### config.mk
export PLATFORM = asap7
export DESIGN_NAME = keypad_scan_ctrl
export DESIGN_NICKNAME = d
export VERILOG_FILES = /design/src/rtl/keypad_scan_ctrl.sv
export SDC_FILE = /design/constraint.sdc
export NUM_CORES = 1
export LEC_CHECK = 0
export ABC_CLOCK_PERIOD_IN_PS = 650
export BUFFER_PORTS_ARGS = -buffer_cell BUFx2_ASAP7_75t_R
export CORE_ASPECT_RATIO = 1.1
export CORE_MARGIN = 1
export CORE_UTILIZATION = 52
export CORNER = TC
export DETAILED_ROUTE_END_ITERATION = 7
export GPL_TIMING_DRIVEN = 0
export PLACE_DENSITY = 0.75
export SLEW_MARGIN = 0
export SYNTH_ARGS = -nofsm -noshare
export SYNTH_HDL_FRONTEND = slang
export SYNTH_SLANG_ARGS = --single-unit
export TNS_END_PERCENT = 1
### constraint.sdc
# times in ps, capacitances in fF
create_clock -name clk -period 650 [get_ports clk]
set_clock_uncertainty 10 [all_clocks]
set_input_delay 32.5 -clock clk [delete_from_list [all_inputs] [get_ports clk]]
set_output_delay 32.5 -clock clk [all_outputs]
set_load 5 [all_outputs]
### src/rtl/keypad_scan_ctrl.sv
// ============================================================================
// Module      : keypad_scan_ctrl
// Description : 4x4 keypad scanner with tick-driven column drive, debounced
//               row detection and a first-word-fall-through key-code FIFO.
// Revision    : 1.0 - initial release
// ============================================================================
`timescale 1ns/1ps
`default_nettype none

module keypad_scan_ctrl #(
  parameter int SCAN_DIV   = 100000,
  parameter int DB_TICKS   = 4,
  parameter int FIFO_DEPTH = 4
) (
  input  logic       clk,
  input  logic       reset_n,
  input  logic [3:0] row,
  output logic [3:0] col,
  output logic [3:0] key_code,
  output logic       key_valid,
  input  logic       key_ready,
  output logic       overrun,
  input  logic       ovr_clr,
  output logic       key_held
);

  localparam int CNT_W = (SCAN_DIV > 1) ? $clog2(SCAN_DIV) : 1;
  localparam int DB_W  = $clog2(DB_TICKS + 1);
  localparam int AW    = $clog2(FIFO_DEPTH);
  localparam int PW    = AW + 1;

  localparam logic [1:0] ST_SCAN     = 2'd0;
  localparam logic [1:0] ST_PRESS_DB = 2'd1;
  localparam logic [1:0] ST_HELD     = 2'd2;
  localparam logic [1:0] ST_REL_DB   = 2'd3;

  localparam logic [3:0] COL_RESET   = 4'b1110;
  localparam logic [3:0] ROWS_IDLE   = 4'hF;

  logic [3:0]       rs1_q, rs1_d;
  logic [3:0]       rs_q, rs_d;
  logic [CNT_W-1:0] tick_cnt_q, tick_cnt_d;
  logic [1:0]       state_q, state_d;
  logic [DB_W-1:0]  db_q, db_d;
  logic [1:0]       row_idx_q, row_idx_d;
  logic [1:0]       col_idx_q, col_idx_d;
  logic [3:0]       col_q, col_d;
  logic [PW-1:0]    wr_ptr_q, wr_ptr_d;
  logic [PW-1:0]    rd_ptr_q, rd_ptr_d;
  logic [3:0]       mem_q [FIFO_DEPTH];
  logic [3:0]       mem_d [FIFO_DEPTH];
  logic             overrun_q, overrun_d;

  logic       tick;
  logic       hit;
  logic [1:0] hit_row;
  logic [1:0] cur_col_idx;
  logic       rotate;
  logic       push_req;
  logic       fifo_empty;
  logic       fifo_full;
  logic       pop;
  logic       do_push;
  logic       drop;

  // A hit needs exactly one low row; multi-row patterns are treated as ghosting.
  always_comb begin
    hit     = 1'b1;
    hit_row = 2'd0;
    case (rs_q)
      4'b1110: hit_row = 2'd0;
      4'b1101: hit_row = 2'd1;
      4'b1011: hit_row = 2'd2;
      4'b0111: hit_row = 2'd3;
      default: hit = 1'b0;
    endcase
  end

  always_comb begin
    cur_col_idx = 2'd0;
    case (col_q)
      4'b1101: cur_col_idx = 2'd1;
      4'b1011: cur_col_idx = 2'd2;
      4'b0111: cur_col_idx = 2'd3;
      default: cur_col_idx = 2'd0;
    endcase
  end

  assign tick = (tick_cnt_q == CNT_W'(SCAN_DIV - 1));

  always_comb begin
    rs1_d      = row;
    rs_d       = rs1_q;
    tick_cnt_d = tick ? '0 : tick_cnt_q + CNT_W'(1);
    state_d    = state_q;
    db_d       = db_q;
    row_idx_d  = row_idx_q;
    col_idx_d  = col_idx_q;
    rotate     = 1'b0;
    push_req   = 1'b0;
    if (tick) begin
      case (state_q)
        ST_SCAN: begin
          if (hit) begin
            row_idx_d = hit_row;
            col_idx_d = cur_col_idx;
            db_d      = DB_W'(1);
            state_d   = ST_PRESS_DB;
          end else begin
            rotate = 1'b1;
          end
        end
        ST_PRESS_DB: begin
          // A bounce returns to SCAN without rotating; the next tick rotates.
          if (hit && (hit_row == row_idx_q)) begin
            if (db_q == DB_W'(DB_TICKS)) begin
              push_req = 1'b1;
              state_d  = ST_HELD;
            end else begin
              db_d = db_q + DB_W'(1);
            end
          end else begin
            state_d = ST_SCAN;
          end
        end
        ST_HELD: begin
          if (rs_q == ROWS_IDLE) begin
            db_d    = DB_W'(1);
            state_d = ST_REL_DB;
          end
        end
        ST_REL_DB: begin
          if (rs_q == ROWS_IDLE) begin
            if (db_q == DB_W'(DB_TICKS)) begin
              state_d = ST_SCAN;
              rotate  = 1'b1;
            end else begin
              db_d = db_q + DB_W'(1);
            end
          end else begin
            db_d    = '0;
            state_d = ST_HELD;
          end
        end
        default: state_d = ST_SCAN;
      endcase
    end
    col_d = rotate ? {col_q[2:0], col_q[3]} : col_q;
  end

  assign fifo_empty = (wr_ptr_q == rd_ptr_q);
  assign fifo_full  = (wr_ptr_q[AW] != rd_ptr_q[AW]) &&
                      (wr_ptr_q[AW-1:0] == rd_ptr_q[AW-1:0]);
  assign pop        = !fifo_empty && key_ready;
  // A full FIFO still accepts a push when the head leaves in the same cycle.
  assign do_push    = push_req && (!fifo_full || pop);
  assign drop       = push_req && fifo_full && !pop;

  always_comb begin
    mem_d = mem_q;
    if (do_push) begin
      mem_d[wr_ptr_q[AW-1:0]] = {row_idx_q, col_idx_q};
    end
    wr_ptr_d  = wr_ptr_q + PW'(do_push);
    rd_ptr_d  = rd_ptr_q + PW'(pop);
    overrun_d = drop | (overrun_q & ~ovr_clr);
  end

  always_ff @(posedge clk) begin
    if (!reset_n) begin
      rs1_q      <= ROWS_IDLE;
      rs_q       <= ROWS_IDLE;
      tick_cnt_q <= '0;
      state_q    <= ST_SCAN;
      db_q       <= '0;
      row_idx_q  <= 2'd0;
      col_idx_q  <= 2'd0;
      col_q      <= COL_RESET;
      wr_ptr_q   <= '0;
      rd_ptr_q   <= '0;
      overrun_q  <= 1'b0;
    end else begin
      rs1_q      <= rs1_d;
      rs_q       <= rs_d;
      tick_cnt_q <= tick_cnt_d;
      state_q    <= state_d;
      db_q       <= db_d;
      row_idx_q  <= row_idx_d;
      col_idx_q  <= col_idx_d;
      col_q      <= col_d;
      wr_ptr_q   <= wr_ptr_d;
      rd_ptr_q   <= rd_ptr_d;
      overrun_q  <= overrun_d;
    end
  end

  // Storage needs no reset: key_code is gated to zero while the FIFO is empty.
  always_ff @(posedge clk) begin
    mem_q <= mem_d;
  end

  assign col       = col_q;
  assign key_valid = !fifo_empty;
  assign key_code  = fifo_empty ? 4'd0 : mem_q[rd_ptr_q[AW-1:0]];
  assign overrun   = overrun_q;
  assign key_held  = (state_q == ST_HELD) || (state_q == ST_REL_DB);

endmodule

`default_nettype wire
### asap7_excerpts/config.mk
# Some lines of asap7/config.mk
# A value set with ?= is a default, which the design's own settings replace.
export DONT_USE_CELLS          = *x1p*_ASAP7* *xp*_ASAP7*
export DONT_USE_CELLS          += SDF* ICG*
export IO_PLACER_H             ?= M4
export IO_PLACER_V             ?= M5
export MIN_ROUTING_LAYER       ?= M2
export MIN_CLK_ROUTING_LAYER   ?= M4
export MAX_ROUTING_LAYER       ?= M7
### asap7_excerpts/tech.lef
# Some lines of asap7/lef/asap7_tech_1x_201209.lef
LAYER M1
  TYPE ROUTING ;
  DIRECTION VERTICAL ;
  PITCH 0.036 ;
  WIDTH 0.018 ;
END M1
LAYER M2
  TYPE ROUTING ;
  DIRECTION HORIZONTAL ;
  WIDTH 0.018 ;
  PITCH 0.045 0.036 ;
END M2
LAYER M3
  TYPE ROUTING ;
  DIRECTION VERTICAL ;
  PITCH 0.036 ;
  WIDTH 0.018 ;
END M3
LAYER M4
  TYPE ROUTING ;
  DIRECTION HORIZONTAL ;
  PITCH 0.048 ;
  WIDTH 0.024 ;
END M4
LAYER M5
  TYPE ROUTING ;
  DIRECTION VERTICAL ;
  PITCH 0.048 ;
  WIDTH 0.024 ;
END M5
LAYER M6
  TYPE ROUTING ;
  DIRECTION HORIZONTAL ;
  PITCH 0.064 ;
  WIDTH 0.032 ;
END M6
LAYER M7
  TYPE ROUTING ;
  DIRECTION VERTICAL ;
  PITCH 0.064 ;
  WIDTH 0.032 ;
  TYPE ROUTING ;
  DIRECTION VERTICAL ;
END M7
# Some lines of asap7/lef/asap7sc7p5t_28_R_1x_220121a.lef
SITE asap7sc7p5t
  CLASS CORE ;
  SIZE 0.054 BY 0.270 ;
END asap7sc7p5t
### asap7_excerpts/setRC.tcl
# Some lines of asap7/setRC.tcl
# Resistance in kohm and capacitance in fF, per um of wire. Final timing uses extracted values instead.
set_layer_rc -layer M2 -resistance 4.62311E-02 -capacitance 1.84542E-01
set_layer_rc -layer M3 -resistance 3.63251E-02 -capacitance 1.53955E-01
set_layer_rc -layer M4 -resistance 2.03083E-02 -capacitance 1.89434E-01
set_layer_rc -layer M5 -resistance 1.93005E-02 -capacitance 1.71593E-01
set_layer_rc -layer M6 -resistance 1.18619E-02 -capacitance 1.76146E-01
set_layer_rc -layer M7 -resistance 1.25311E-02 -capacitance 1.47030E-01
set_wire_rc -signal -resistance 3.23151E-02 -capacitance 1.73323E-01
set_wire_rc -clock -resistance 5.13971E-02 -capacitance 1.44549E-01
### asap7_excerpts/cells.lib
/* Excerpt of the cell library that the flow read, with its values unchanged. It holds, for a
   selection of cell families, the type with the most instances after synthesis (run 1). It also
   covers part of the worst setup path after synthesis (run 1). Delay tables are given for some arcs
   of that path, cut to the rows and columns near its slews and loads. Of an arc's conditions, only
   those that set its delay on the path are kept. Further tables are examples, with their first few
   index points only. Units and nominal conditions, the same in each file, are given once. Other
   cells, attributes and tables are omitted. */
/* asap7/lib/NLDM/asap7sc7p5t_INVBUF_RVT_TT_nldm_220122.lib.gz */
library (asap7sc7p5t_INVBUF_RVT_TT_nldm_211120) {
  delay_model : table_lookup;
  capacitive_load_unit (1,ff);
  leakage_power_unit : "1pW";
  time_unit : "1ps";
  voltage_unit : "1V";
  nom_temperature : 25;
  nom_voltage : 0.7;
  operating_conditions (PVT_0P7V_25C) {
    process : 1;
    temperature : 25;
    voltage : 0.7;
  }
  lu_table_template (delay_template_7x7_x1) {
    variable_1 : input_net_transition;
    variable_2 : total_output_net_capacitance;
  }
  cell (BUFx3_ASAP7_75t_R) {
    area : 0.08748;
    pin (Y) {
      direction : output;
      function : "A";
      max_capacitance : 92.16;
      timing () {
        related_pin : "A";
        timing_sense : positive_unate;
        timing_type : combinational;
        cell_fall (delay_template_7x7_x1) {
          index_1 ("10, 20, 40");
          index_2 ("2.88, 5.76");
          values ( \
            "20.5664, 24.3236", \
            "24.2364, 27.9728", \
            "30.5576, 34.4179" \
          );
        }
      }
    }
    pin (A) {
      direction : input;
      capacitance : 0.62959;
    }
  }
  cell (INVx1_ASAP7_75t_R) {
    area : 0.04374;
    leakage_power () {
      value : 51.1588;
    }
    pin (Y) {
      direction : output;
      function : "!A";
      max_capacitance : 46.08;
    }
    pin (A) {
      direction : input;
      capacitance : 0.619928;
    }
  }
}
/* asap7/lib/NLDM/asap7sc7p5t_SEQ_RVT_TT_nldm_220123.lib */
library (asap7sc7p5t_SEQ_RVT_TT_nldm_220123) {
  lu_table_template (delay_template_7x7) {
    variable_1 : input_net_transition;
    variable_2 : total_output_net_capacitance;
  }
  power_lut_template (passive_power_template_7x1) {
    variable_1 : input_transition_time;
  }
  cell (DFFHQNx1_ASAP7_75t_R) {
    area : 0.2916;
    leakage_power () {
      value : 229.737;
    }
    pin (QN) {
      direction : output;
      function : "IQN";
      max_capacitance : 46.08;
      timing () {
        related_pin : "CLK";
        timing_sense : non_unate;
        timing_type : rising_edge;
        cell_fall (delay_template_7x7) {
          index_1 ("5, 10, 20");
          index_2 ("1.44, 2.88, 5.76");
          values ( \
            "50.6291, 58.9449, 71.3712", \
            "52.3665, 60.6831, 73.1098", \
            "55.6394, 63.9543, 76.3841" \
          );
        }
      }
    }
    pin (CLK) {
      direction : input;
      capacitance : 0.474736;
      internal_power () {
        when : "(!D * !QN)";
        fall_power (passive_power_template_7x1) {
          index_1 ("5, 10");
          values ( \
            "0.573837, 0.570405" \
          );
        }
      }
    }
    pin (D) {
      direction : input;
      capacitance : 0.558822;
    }
    ff (IQN,IQNN) {
      clocked_on : "CLK";
      next_state : "!D";
    }
  }
}
/* asap7/lib/NLDM/asap7sc7p5t_SIMPLE_RVT_TT_nldm_211120.lib.gz */
library (asap7sc7p5t_SIMPLE_RVT_TT_nldm_211120) {
  lu_table_template (delay_template_7x7_x1) {
    variable_1 : input_net_transition;
    variable_2 : total_output_net_capacitance;
  }
  cell (AND2x4_ASAP7_75t_R) {
    area : 0.1458;
    pin (Y) {
      direction : output;
      function : "(A * B)";
      max_capacitance : 184.32;
      timing () {
        related_pin : "B";
        timing_sense : positive_unate;
        timing_type : combinational;
        cell_rise (delay_template_7x7_x1) {
          index_1 ("10, 20, 40");
          index_2 ("2.88, 5.76");
          values ( \
            "20.1789, 23.7591", \
            "23.3771, 26.9482", \
            "28.2726, 31.9331" \
          );
        }
      }
    }
    pin (A) {
      direction : input;
      capacitance : 1.02282;
    }
    pin (B) {
      direction : input;
      capacitance : 0.986417;
    }
  }
  cell (NAND2x1_ASAP7_75t_R) {
    area : 0.08748;
    leakage_power () {
      value : 91.2355;
    }
    pin (Y) {
      direction : output;
      function : "(!A) + (!B)";
      max_capacitance : 46.08;
    }
    pin (A) {
      direction : input;
      capacitance : 0.990183;
    }
    pin (B) {
      direction : input;
      capacitance : 0.990331;
    }
  }
  cell (OR3x1_ASAP7_75t_R) {
    area : 0.08748;
    pin (Y) {
      direction : output;
      function : "(A) + (B) + (C)";
      max_capacitance : 46.08;
      timing () {
        related_pin : "C";
        timing_sense : positive_unate;
        timing_type : combinational;
        cell_fall (delay_template_7x7_x1) {
          index_1 ("20, 40");
          index_2 ("2.88, 5.76, 11.52");
          values ( \
            "40.6799, 50.9759, 70.111", \
            "44.4442, 54.7112, 73.8859" \
          );
        }
      }
    }
    pin (A) {
      direction : input;
      capacitance : 0.591509;
    }
    pin (B) {
      direction : input;
      capacitance : 0.553062;
    }
    pin (C) {
      direction : input;
      capacitance : 0.553348;
    }
  }
  cell (OR5x1_ASAP7_75t_R) {
    area : 0.11664;
    pin (Y) {
      direction : output;
      function : "(A) + (B) + (C) + (D) + (E)";
      max_capacitance : 46.08;
      timing () {
        related_pin : "E";
        timing_sense : positive_unate;
        timing_type : combinational;
        cell_fall (delay_template_7x7_x1) {
          index_1 ("40, 80");
          index_2 ("0.72, 1.44, 2.88");
          values ( \
            "51.6454, 56.1852, 63.4548", \
            "56.4926, 61.1164, 68.4875" \
          );
        }
      }
    }
    pin (A) {
      direction : input;
      capacitance : 0.516661;
    }
    pin (B) {
      direction : input;
      capacitance : 0.469667;
    }
    pin (C) {
      direction : input;
      capacitance : 0.468006;
    }
    pin (D) {
      direction : input;
      capacitance : 0.468636;
    }
    pin (E) {
      direction : input;
      capacitance : 0.505944;
    }
  }
  cell (XOR2x2_ASAP7_75t_R) {
    area : 0.16038;
    pin (Y) {
      direction : output;
      function : "(A * !B) + (!A * B)";
      max_capacitance : 92.16;
      timing () {
        related_pin : "B";
        timing_sense : negative_unate;
        timing_type : combinational;
        when : "A";
        cell_rise (delay_template_7x7_x1) {
          index_1 ("10, 20");
          index_2 ("1.44, 2.88, 5.76");
          values ( \
            "34.2749, 38.0655, 44.5554", \
            "37.7394, 41.5295, 48.0387" \
          );
        }
      }
    }
    pin (A) {
      direction : input;
      capacitance : 0.920837;
    }
    pin (B) {
      direction : input;
      capacitance : 0.972031;
    }
  }
}
# == After elaboration in Yosys (flattened, before gate mapping) ==
# Index checks and enable logic that the tools add are counted.
# totals
register_bits,61
in_bits,8
output_inout_bits,11
word_cells,99
# op_classes
n_addsub,4
order_cmp,3
n_eq_ne,22
muxes,31
bitwise_logic,6
reduce_logical,18
# op_table
op,n
$eq A4 B4 Y1 const B,6
$add A17 B1 Y17 const B,1
$eq A17 B17 Y1 const B,1
$bwmux W16,1
$mux W4,4
$mux W3,5
$mux W2,6
$pmux W2 S3,2
$pmux W3 S4,1
$bmux W4 S2,1
$demux W4 S2,1
$eq A4 B3 Y1 const B,2
$mux W1,8
$pmux W2 S4,1
$logic_and A1 B1 Y1,7
$add A3 B1 Y3,2
$ge A3 B3 Y1 const B,2
$ne A2 B2 Y1 const B,3
$ne A3 B3 Y1 const B,2
$not A2 Y3,2
$reduce_and A5 Y1,1
$eq A2 B2 Y1,2
$eq A2 B2 Y1 const B,2
$reduce_and A4 Y1,1
16 further kinds,20

# == Logic depth before layout (Yosys ltp) ==
# Gate-level depths: netlist (run 1).
# depth
ltp_word,10
ltp_mapped,8
ltp_nobuf,6

# == Worst setup path before layout (run 1) ==
# Ideal clock, no wire load.
# synth_timing
path_type,flip-flop to flip-flop
startpoint,reg tick_cnt_q[0]
endpoint,reg tick_cnt_q[16]
setup_time_ps,15.0
arrival_time_ps,329.6
t_required_ps,625.0
path_slack_ps,295.4
stages_incl_launch_ff,8
n_path_buf,1
synth_period_minus_slack_ps,354.6
cell_sequence,DFFHQNx1 OR5x1 BUFx3 OR4x1 OR3x1 OR4x1 XOR2x2 AND2x4
# synth_via
elab_chain_cells,2
word_cells_on_any_way,3
classes_between,add/sub: 1; eq/ne: 1; reduce/logical: 1
# synth_lines
item,line,rtl
"start, declared",42,"logic [CNT_W-1:0] tick_cnt_q, tick_cnt_d;"
"start signal, assigned",185,tick_cnt_q <= tick_cnt_d;
branches (longest 2 deep; another with $add A17 B1 Y17),n/a,
# Several ways; the timed one is not identified.
# A chain may end at the register's enable or synchronous reset.

# == Worst setup path in the final report (run 1) ==
# Same ends and word-level chain as after synthesis.

# == Use of the excerpt's cells after synthesis (run 1) ==
# synth_cell_usage
cell,n,area_um2
DFFHQNx1,61,17.788
NAND2x1,39,3.412
INVx1,35,1.531
OR3x1,21,1.837
OR5x1,8,0.933
XOR2x2,3,0.481
AND2x4,1,0.146
BUFx3,1,0.087
other types (20),197,20.266
total,366,46.481

# == Worst setup path after synthesis (run 1), arc by arc ==
# Ideal clock, no wire load.
# synth_path_start
path_type,flip-flop to flip-flop
launch_clock_arrival_ps,0.0
# synth_path_arcs
cell,pins,edges,in_slew_ps,load_cap_fF,cell_delay_ps,out_arrival_ps
DFFHQNx1,CLK to QN,rise to fall,0.0,4.13,62.6,62.6
OR5x1,E to Y,fall to fall,42.9,0.63,51.4,114.0
BUFx3,A to Y,fall to fall,15.6,5.05,25.4,139.5
OR4x1,C to Y,fall to fall,16.0,2.60,47.6,187.1
OR3x1,C to Y,fall to fall,27.1,3.17,43.1,230.2
OR4x1,D to Y,fall to fall,28.4,1.51,45.3,275.5
XOR2x2,B to Y,fall to rise,19.9,0.99,36.5,312.0
AND2x4,B to Y,rise to rise,11.0,0.56,17.6,329.6
# synth_capture
arrival_time_ps,329.6
t_required_ps,625.0
path_slack_ps,295.4

==> impl_results.md, run 1 <==
- Clock buffer depth: 2
- Height of the die: around 12 um
- Minimum hold slack: 9.79 ps
- Max-cap viol count: 0
- Final setup viols: 0
- DR WL/cell: between 1.5 and 2 um
- DR iter-0 viols: 83
- VDD IR max: ~0.92 mV
- M2 WL: 306 um
- Post-Syn Area per Cell: about 0.13 um2
- Seq cells post-synth: 61
- Synth warn: 1
- H-Tree Depth: 3
- Area of the multi-input gates: 25.7 um2
- Vias per cell: ~7
- Vias in the first global route: 2,985
- Final worst-path cycle share: slightly below 60%
- NumNets Final: 414
- Number of remaining DRC errors: 0
- Slew headroom: 72.5%
- Routed wire length: 784 um
- Hold Crit Class: input port to register
- Post-cts resize count: 0
- Worst slew pin tran: 87.9 ps
- Tot Pwr: 0.191 mW
- Final-report max-slew violation count: 0
- Num ports: 19
- Fin. Hold Viols: 0
- Total setup buffers inserted after CTS: 0
- M3 WL: 402 um
- Critical Path Source Type: register
- Top-area cell type share of the netlist area: between 30% and 40%
- Clock transition at path regs: a little under 30 ps
- Critical path peak fanout: 7
- Vias: 3,286
- Gate Count Post-Synth: 366
- Routability Congestion: approximately 0.54
- Critical path type: register to register
- Fin util: roughly 60%
- Die width: approximately 11 um
- Core area: 87.1 um2
- Post-route setup TNS: 0 ps
- Overall Global Routing Usage: 7.68%
- Die ar.: about 130 um2
- Total gr overflow: 0
- Most used DFF post-synth: DFFHQNx1
- Hold-fix buffers, CTS: 11
- Worst-Skew Late Latency: 62 ps
- First-pass GRT wire length: 1.29 mm
- Lkg Pwr: 49.8 nW
- Highest routed layer: M5
- Share of layout cells above drive strength 1: between 30% and 40%
- Filler cells: 506
- Min Clock Period, post-route: 375 ps
- Syn nets: 374
- Synth top cells by count: DFFHQNx1, NAND2x1, INVx1
- Clock sinks: 61
- CP Data Arrival Time: approximately 420 ps
- Routed Antenna Nets: 0
- Hpwl dp: 581 um
- Register Area: 17.8 um2
- Status: finished clean
- PD cells: approximately 3700 mW/mm2
- RSZ-0062 raised after global routing: no
- CTS tree: done
- Synth top area cells: DFFHQNx1, NAND2x1, AND3x1, AOI21x1, AND4x1
- M4 wire len: 52 um
- Rows: 36
- Largest net degree at the start of global routing: 11
- Fraction of registers with async set/reset: 0%
- F_max: 2660 MHz
- PortBufs: 18
- Sequential area share after synthesis: 38.3%
- Area leader, netlist: DFFHQNx1
- Initial Utilization: 53.3%
- Critical Path Sink Type: register
- Clock Tree Root: BUFx2
- Netlist cell types: 28
- ANT cells: 0
- CP Data Required Time: 690 ps
- Post-Syn Area: 46.5 um2
- Count leader, synth: DFFHQNx1
- TritonRoute pass-1 iters: 3
- Num CTS Buffers: 9
- Synthesis-to-layout area growth: 12.0%
==> path summary, 6_finish.rpt <==
check	slack, ps	depth (start not counted)	end	start
worst min register to register	35	1	rs_q[3]	rs1_q[3]
worst max register to register	275	7	tick_cnt_q[16]	tick_cnt_q[0]
worst min-delay path	10	4	rd_ptr_q[0]	key_ready
worst max-delay path	275	7	tick_cnt_q[16]	tick_cnt_q[0]
==> cell families (layout without fill, tap and decap cells) <==
logic type / after synthesis / after routing / synth area share (%)
AO/OA/AOI/OAI: 65 / 65 / 16.1
XOR/XNOR: 12 / 12 / 4.14
AND/OR/NAND/NOR: 173 / 173 / 35.0
flip-flops: 61 / 61 / 38.3
buffers and inverters: 55 / 99 / 6.46
==> power breakdown <==
group | internal, mW | leakage [nW] | total [mW] | switching (mW)
combinational | 0.00502 | 35.1 | 0.00999 | 0.00494
sequential | 0.111 | 13.2 | 0.112 | 0.00108
clock | 0.0315 | 1.47 | 0.0691 | 0.0376
==> sequential cells by signal, summed over array words and instances, names as in the netlist <==
signal,cells
db_q,3
rs1_q,4
wr_ptr_q,3
row_idx_q,2
tick_cnt_q,17
col,4
col_idx_q,2
rs_q,4
state_q,2
mem_q,16
rd_ptr_q,3
overrun,1
==> critical path, stage by stage (launching register included) <==
cell and delay, ps:
DFFHQNx1 74, OR5x1 53, BUFx3 26, OR4x1 50, OR3x1 46, OR4x1 47, XOR2x2 37, AND2x4 18
==> per-stage QoR <==
stage / instance area, um2 / setup WS (ps) / std cells
detailed placement: 49.9 / 279 / 456
CTS: 52.1 / 274 / 482
finish: 52.1 / 275 / 482
global route: 52.1 / 264 / 482
floorplan: 46.5 / 295 / 366
global placement: 49.9 / 282 / 456
==> placed cells by master (no fill, tap or decap) <==
| cell type | n |
|---|---|
| NAND2x1 | 39 |
| AO21x1 | 11 |
| DFFHQNx1 | 61 |
| INVx1 | 35 |
| OR2x2 | 10 |
| AND2x4 | 1 |
| OA31x2 | 1 |
| AO22x1 | 1 |
| OR3x1 | 21 |
| XOR2x2 | 3 |
| BUFx3 | 1 |
| OR5x1 | 8 |
| BUFx10 | 1 |
| AND2x2 | 20 |
| AND5x1 | 4 |
| NAND3x1 | 1 |
| AND4x1 | 20 |
| NOR3x1 | 4 |
| AND3x1 | 30 |
| BUFx4f | 3 |
| BUFx2 | 59 |
| XNOR2x2 | 9 |
| AO32x1 | 2 |
| AOI21x1 | 21 |
| OA21x2 | 9 |
| OR4x1 | 6 |
| OA211x2 | 13 |
| AO31x2 | 2 |
| OAI21x1 | 5 |
| NOR2x1 | 9 |
==> layout make-up <==
cell class	instances	share of cell area [%]
Timing Repair Buffer	29	4.06
Buffer	20	2.83
Inverter	35	2.94
Clock buffer	15	2.61
Tap cell	72	4.03
Multi-Input combinational cell	250	49.4
Sequential cell	61	34.2
==> layer usage <==
layer / up-vias / track usage (%)
M7: - / 0
M6: 0 / 0
M4: 23 / 2.02
M2: 1766 / 16.0
M3: 142 / 15.9
M1: 1355 / -
M5: 0 / 3.51
Note: power is estimated with default switching activity, not from simulation.
==> inputs of run 2 (changes only) <==
--- a/config.mk
+++ b/config.mk
@@ -5,7 +5,7 @@
 export SDC_FILE = /design/constraint.sdc
 export NUM_CORES = 1
 export LEC_CHECK = 0
-export ABC_CLOCK_PERIOD_IN_PS = 650
+export ABC_CLOCK_PERIOD_IN_PS = 318
 export BUFFER_PORTS_ARGS = -buffer_cell BUFx2_ASAP7_75t_R
 export CORE_ASPECT_RATIO = 1.1
 export CORE_MARGIN = 1
@@ -13,7 +13,7 @@
 export CORNER = TC
 export DETAILED_ROUTE_END_ITERATION = 7
 export GPL_TIMING_DRIVEN = 0
-export PLACE_DENSITY = 0.75
+export PLACE_DENSITY = 0.77
 export SLEW_MARGIN = 0
 export SYNTH_ARGS = -nofsm -noshare
 export SYNTH_HDL_FRONTEND = slang
==> constraint.sdc (replaced) <==
# times in ps, capacitances in fF
create_clock -name clk -period 318 [get_ports clk]
set_clock_uncertainty 10 [all_clocks]
set_input_delay 15.9 -clock clk [delete_from_list [all_inputs] [get_ports clk]]
set_output_delay 15.9 -clock clk [all_outputs]
set_load 5 [all_outputs]
==> run 2 against run 1 <==
Compared with the run above:
- cell count is 4.1% higher
- flip-flop and latch count stayed put
- register-to-register slack worse by 270 ps
- die area stayed put
- highest routed layer unchanged
==> impl_results.md, run 2 (synthesized netlist as in run 1, its figures left out) <==
- Internal power: 0.309 mW (+110%)
- CTS tree: done
- Share of layout cells above drive strength 1: 36.5% (+4.3 points)
- Critical path peak fanout: 6 (-1)
- Critical Path Sink Type: register
- Fin. Hold Viols: 0 (unchanged)
- Initial Utilization: 53.3% (unchanged)
- Placed Instances: 456 (unchanged)
- RSZ-0062 raised after global routing: yes
- Design area: 54.1 um2 (+3.9%)
- NumNets Final: 434 (+4.8%)
- M4 wire len: 45 um (-13%)
- TritonRoute pass-1 iters: 3 (unchanged)
- ANT cells: 0 (unchanged)
- Most frequent cells in the layout: BUFx2, DFFHQNx1, NAND2x1
- Die ar.: 131 um2 (unchanged)
- Critical path type: register to register
- Vias: 3,304 (+0.55%)
- Biggest register: tick_cnt_q
- Vias in the first global route: 3,205 (+7.4%)
- Max-cap viol count: 0 (unchanged)
- Post-Layout Cell Count: 502 (+4.1%)
- Area after DPL: 49.9 um2 (unchanged)
- PD cells: 7390 mW/mm2 (+100%)
- DR WL/cell: 1.62 um (-0.55%)
- M2 WL: 321 um (+4.9%)
- Rows: 36 (unchanged)
- Combinational power share: 6.3% (+1.1 points)
- Psw: 0.0900 mW (+110%)
- Worst-Skew Late Latency: 62 ps (about the same)
- M3 WL: 419 um (+4.2%)
- Status: finished clean
- Core area: 87.1 um2 (unchanged)
- Routed Antenna Nets: 0 (unchanged)
- CP Data Arrival Time: 351 ps (-65 ps)
- Largest register FFs: 17 (unchanged)
- Hpwl dp: 575 um (-1.1%)
- PortBufs: 18 (unchanged)
- Vias per cell: 6.58 (-3.5%)
- Commonest non-fill, non-tap cell in the layout: BUFx2
- Total gr overflow: 0 (unchanged)
- Critical Path Source Type: register
- Post-route setup TNS: 0 ps (unchanged)
- Biggest regs: tick_cnt_q (17), mem_q (16)
- Worst slew pin tran: 85.5 ps (-2.38 ps)
- First-pass GRT wire length: 1.35 mm (+4.5%)
- Reg power frac: 57.2% (-1.5 points)
- Die width: 11.0 um (unchanged)
- Num CTS Buffers: 9 (unchanged)
- Hold Crit Class: input port to register
- Clock Tree Root: BUFx2
- Slew headroom: 73.3% (+0.74 points)
- Final setup viols: 0 (unchanged)
- Routability Congestion: 0.546 (+1.7%)
- Routed wire length: 812 um (+3.6%)
- Number of remaining DRC errors: 0 (unchanged)
- Overall Global Routing Usage: 7.98% (+0.30 points)
- Clock network power share: 36.5% (+0.4 points)
- CP Data Required Time: 355 ps (-335 ps)
- Clock buffer depth: 2 (unchanged)
- Final-report max-slew violation count: 0 (unchanged)
- Clock transition at path regs: 30 ps (about the same)
- Lkg Pwr: 53.6 nW (+7.5%)
- Clock sinks: 61 (unchanged)
- Largest net degree at the start of global routing: 11 (unchanged)
- DR iter-0 viols: 69 (-17%)
- H-Tree Depth: 3 (unchanged)
- F_max: 3190 MHz (+20%)
- Final worst-path cycle share: 98.7% (+41 points)
- Sw Ratio: 22.5% (-0.28 points)
- Num ports: 19 (unchanged)
- Filler cells: 477 (-5.7%)
- VDD IR max: 2.13 mV (+130%)
- Min Clock Period, post-route: 314 ps (-61.4 ps)
- Height of the die: 11.9 um (unchanged)
- Synthesis-to-layout area growth: 16.3%
- Fin util: 62.1% (+2.3 points)
run 2: worst max-delay path, cell delays in order (launching register included):
cell      delay (ps)
DFFHQNx1          59
BUFx3             26
OR4x1             44
NOR2x1            16
AND4x1            40
NAND2x2           16
OR5x1             49
BUFx3             26
AOI21x1           12
run 2: routing by layer:
layer	vias up	GRT usage, %	share of wire, %
M5	0	3.68	3.1
M4	26	2.11	5.5
M7	-	0	0
M1	1394	-	-
M2	1765	15.9	40
M6	0	0	0
M3	119	17.1	52
run 2: final timing paths:
kind | startpoint | endpoint | slack, ps | cells after the start
max reg2reg | tick_cnt_q[2] | wr_ptr_q[1] | 4 | 8
max | tick_cnt_q[2] | wr_ptr_q[1] | 4 | 8
min reg2reg | rs1_q[1] | rs_q[1] | 33 | 1
min | key_ready | rd_ptr_q[0] | 10 | 4
run 2: layout make-up:
type	instances	area, um2	share of cell area (%)
flip-flops and latches	61	17.8	32.9
well taps	72	2.10	3.88
plain buffers	19	1.49	2.75
repair buffers	50	3.85	7.12
multi-input cells	250	25.9	47.9
inverters	35	1.53	2.83
clock buffers	15	1.40	2.59
run 2: timing repair:
item / in CTS / in global routing
endpoints found under the setup margin: 18 / 30
gates resized for setup: 5 / 6
gates cloned: 0 / 0
hold buffers: 18 / 0
endpoints found under the hold margin: 14 / 0
setup buffers: 11 / 3
pin swaps: 4 / 9
run 2: stage by stage:
step,setup WS [ps],power (mW),hold WS (ps)
2_1_floorplan,-30.3,0.254,16.0
4_1_cts,-2.98,0.401,7.36
3_5_place_dp,-45.8,0.257,32.4
6_report,4.08,0.399,9.92
5_1_grt,-6.60,0.409,6.84
3_3_place_gp,-43.9,0.257,32.4
run 2: power by group through the flow:
stage          clock (mW)  combinational (mW)  sequential (mW)
2_1_floorplan           0              0.0147            0.239
4_1_cts             0.148              0.0243            0.228
6_report            0.146              0.0252            0.228
3_5_place_dp            0              0.0183            0.239
5_1_grt             0.154              0.0264            0.228
3_3_place_gp            0              0.0181            0.239
==> inputs of run 3 (changes only) <==
--- a/config.mk
+++ b/config.mk
@@ -12,7 +12,6 @@
 export CORE_UTILIZATION = 52
 export CORNER = TC
 export DETAILED_ROUTE_END_ITERATION = 7
-export GPL_TIMING_DRIVEN = 0
 export PLACE_DENSITY = 0.77
 export SLEW_MARGIN = 0
 export SYNTH_ARGS = -nofsm -noshare
==> run 3 against run 2 <==
Compared with the run above:
- worst setup slack worse by 2.5 ps
- first-iteration DRC count shrank 4.3%
- utilization decreased by 0.18 points
- die area unchanged
- critical path depth decreased by 2
- wire length is 4.6% lower
- non-clock buffer count stayed put
- power fell by 4.0%
- clock power fell by 11%
==> impl_results.md, run 3 (synthesized netlist as in run 1, its figures left out) <==
- Status: finished clean
- Final-report max-slew violation count: 0 (unchanged)
- Register Area: 17.8 um2 (unchanged)
- Min Clock Period, post-route: 316 ps (+2.47 ps)
- Biggest register: tick_cnt_q
- Share of layout cells above drive strength 1: 35.7% (-0.85 points)
- Final setup viols: 0 (unchanged)
- Critical path peak fanout: 4 (-2)
- Post-Place Worst Slack: -0.324 ps (+45.4 ps)
- Critical Path Sink Type: register
- M4 usage: 2.17% (+0.061 points)
- NumNets Final: 434 (unchanged)
- Tot Pwr: 0.383 mW (-4.0%)
- Clock Tree Root: BUFx2
- Post-route setup TNS: 0 ps (unchanged)
- Rows: 36 (unchanged)
- CP Data Required Time: 362 ps (+7 ps)
- Vias per cell: 6.50 (-1.3%)
- Area of the multi-input gates: 25.7 um2 (-0.79%)
- Worst-Skew Late Latency: 62 ps (about the same)
- DR iter-0 viols: 66 (-4.3%)
- Lkg Pwr: 54.5 nW (+1.7%)
- Hold Startpoint: reset_n
- Hold Path End: tick_cnt_q[4]
- Number of remaining DRC errors: 0 (unchanged)
- Combinational power share: 6.3% (about the same)
- Core area: 87.1 um2 (unchanged)
- Internal power: 0.294 mW (-4.9%)
- Fin. Hold Viols: 0 (unchanged)
- Max-cap viol count: 0 (unchanged)
- Die ar.: 131 um2 (unchanged)
- Routed Antenna Nets: 0 (unchanged)
- Register-to-Register Path Depth: 6 (-2)
- H-Tree Depth: 3 (unchanged)
- PortBufs: 18 (unchanged)
- Largest register FFs: 17 (unchanged)
- Routed wire length: 775 um (-4.6%)
- DR WL/cell: 1.55 um (-4.4%)
- Biggest regs: tick_cnt_q (17), mem_q (16)
- F_max: 3160 MHz (-0.78%)
- Synthesis-to-layout area growth: 16.0%
- TritonRoute pass-1 iters: 3 (unchanged)
- Clock transition at path regs: 30 ps (about the same)
- Total gr overflow: 0 (unchanged)
- Num ports: 19 (unchanged)
- Crit Reg-Reg Endpoint: tick_cnt_q[16]
- Clock sinks: 61 (unchanged)
- Num CTS Buffers: 9 (unchanged)
- Minimum hold slack: 7.31 ps (-2.60 ps)
- Hold path depth: 3 (-1)
- Hpwl dp: 575 um (about the same)
- Sw Ratio: 23.2% (+0.66 points)
- CTS tree: done
- Final worst-path cycle share: 99.5% (+0.78 points)
- Vias: 3,256 (-1.5%)
- First-pass GRT wire length: 1.32 mm (-2.2%)
- Design area: 53.9 um2 (-0.30%)
- Reg power frac: 59.8% (+2.6 points)
- Psw: 0.0888 mW (-1.2%)
- M3 usage: 17.1% (-0.024 points)
- Critical Path Source Type: register
- Gr busiest metal: M3
- Clock buffer depth: 2 (unchanged)
- Vias in the first global route: 3,145 (-1.9%)
- RSZ-0062 raised after global routing: yes
- Hold Crit Class: input port to register
- Area after DPL: 51.3 um2 (+2.8%)
- Initial Utilization: 53.3% (unchanged)
- Most frequent cells in the layout: DFFHQNx1, BUFx2, NAND2x1
- Slew headroom: 71.5% (-1.8 points)
- VDD IR max: 1.72 mV (-19%)
- Height of the die: 11.9 um (unchanged)
- Die width: 11.0 um (unchanged)
- Critical path type: register to register
- CP Data Arrival Time: 361 ps (+10 ps)
- Overall Global Routing Usage: 7.78% (-0.19 points)
- Worst slew pin tran: 91.2 ps (+5.74 ps)
- Clock network power share: 33.9% (-2.6 points)
- Commonest non-fill, non-tap cell in the layout: DFFHQNx1
- GR Layer Usage M2: 15.3% (-0.54 points)
- Final worst slack: 1.60 ps (-2.47 ps)
- PD cells: 7110 mW/mm2 (-3.8%)
- ANT cells: 0 (unchanged)
- Filler cells: 461 (-3.4%)
- FF-to-FF setup slack: 2 ps (-2 ps)
- Crit Reg-Reg Startpoint: tick_cnt_q[3]
- Routability Congestion: 0.514 (-5.8%)
- Largest net degree at the start of global routing: 25 (+14)
==> run 3: cell count changes in the layout (fill, tap and decap cells not counted), moves of 2 or more <==
cell	before	now
OR3x2	2	0
BUFx3	18	33
OR3x1	19	21
BUFx2	62	46
==> run 3: repair_timing <==
action	CTS	global route
setup buffers	1	1
setup endpoints to repair	1	3
hold buffers	17	0
pin swaps	0	2
gates resized for setup	0	2
endpoints found under the hold margin	13	0
==> run 3: worst max-delay path by stage <==
| stage | startpoint | end | slack (ps) | cells past startpoint |
|---|---|---|---|---|
| after global placement | tick_cnt_q[3] | tick_cnt_q[16] | 4 | 6 |
| after global routing | tick_cnt_q[1] | tick_cnt_q[16] | -7 | 6 |
| after detailed placement | tick_cnt_q[3] | tick_cnt_q[16] | -0.3 | 6 |
| final | tick_cnt_q[3] | tick_cnt_q[16] | 2 | 6 |
| after floorplan | tick_cnt_q[0] | tick_cnt_q[16] | -30 | 7 |
| after CTS | tick_cnt_q[0] | tick_cnt_q[16] | -4 | 6 |
==> run 3: final cells by class <==
cell class              instances  area share (%)
clock inverters                 1           0.135
well taps                      72            3.89
repair buffers                 69            10.4
clock buffers                  13            2.08
inverters                      35            2.84
flip-flops and latches         61            33.0
multi-input cells             250            47.7
==> run 3: through the flow <==
stage	std cells	util, %
after floorplan	366	-
after global placement	468	58.9
after detailed placement	468	58.9
after CTS	500	61.7
after global routing	501	61.9
final	501	61.9
==> run 3: power by group through the flow <==
stage	sequential (mW)	clock (mW)	combinational, mW
after floorplan	0.239	0	0.0147
after global placement	0.239	0	0.0194
after detailed placement	0.239	0	0.0196
after CTS	0.229	0.132	0.0238
after global routing	0.229	0.140	0.0251
final	0.229	0.130	0.0240
==> run 3: worst max-delay path, stage by stage, from the launching register on <==
cell      delay, ps
DFFHQNx1         61
OR5x1            55
OR4x1            44
OR3x1            41
OR4x1            42
XOR2x2           36
AND2x4           18
==> run 3: layer usage <==
layer / up-vias / wire [um] / share of wire, %
M7: - / 0 / 0
M6: 0 / 0 / 0
M5: 0 / 19 / 2.5
M4: 17 / 53 / 6.8
M3: 121 / 412 / 53
M2: 1724 / 290 / 37
M1: 1394 / - / -
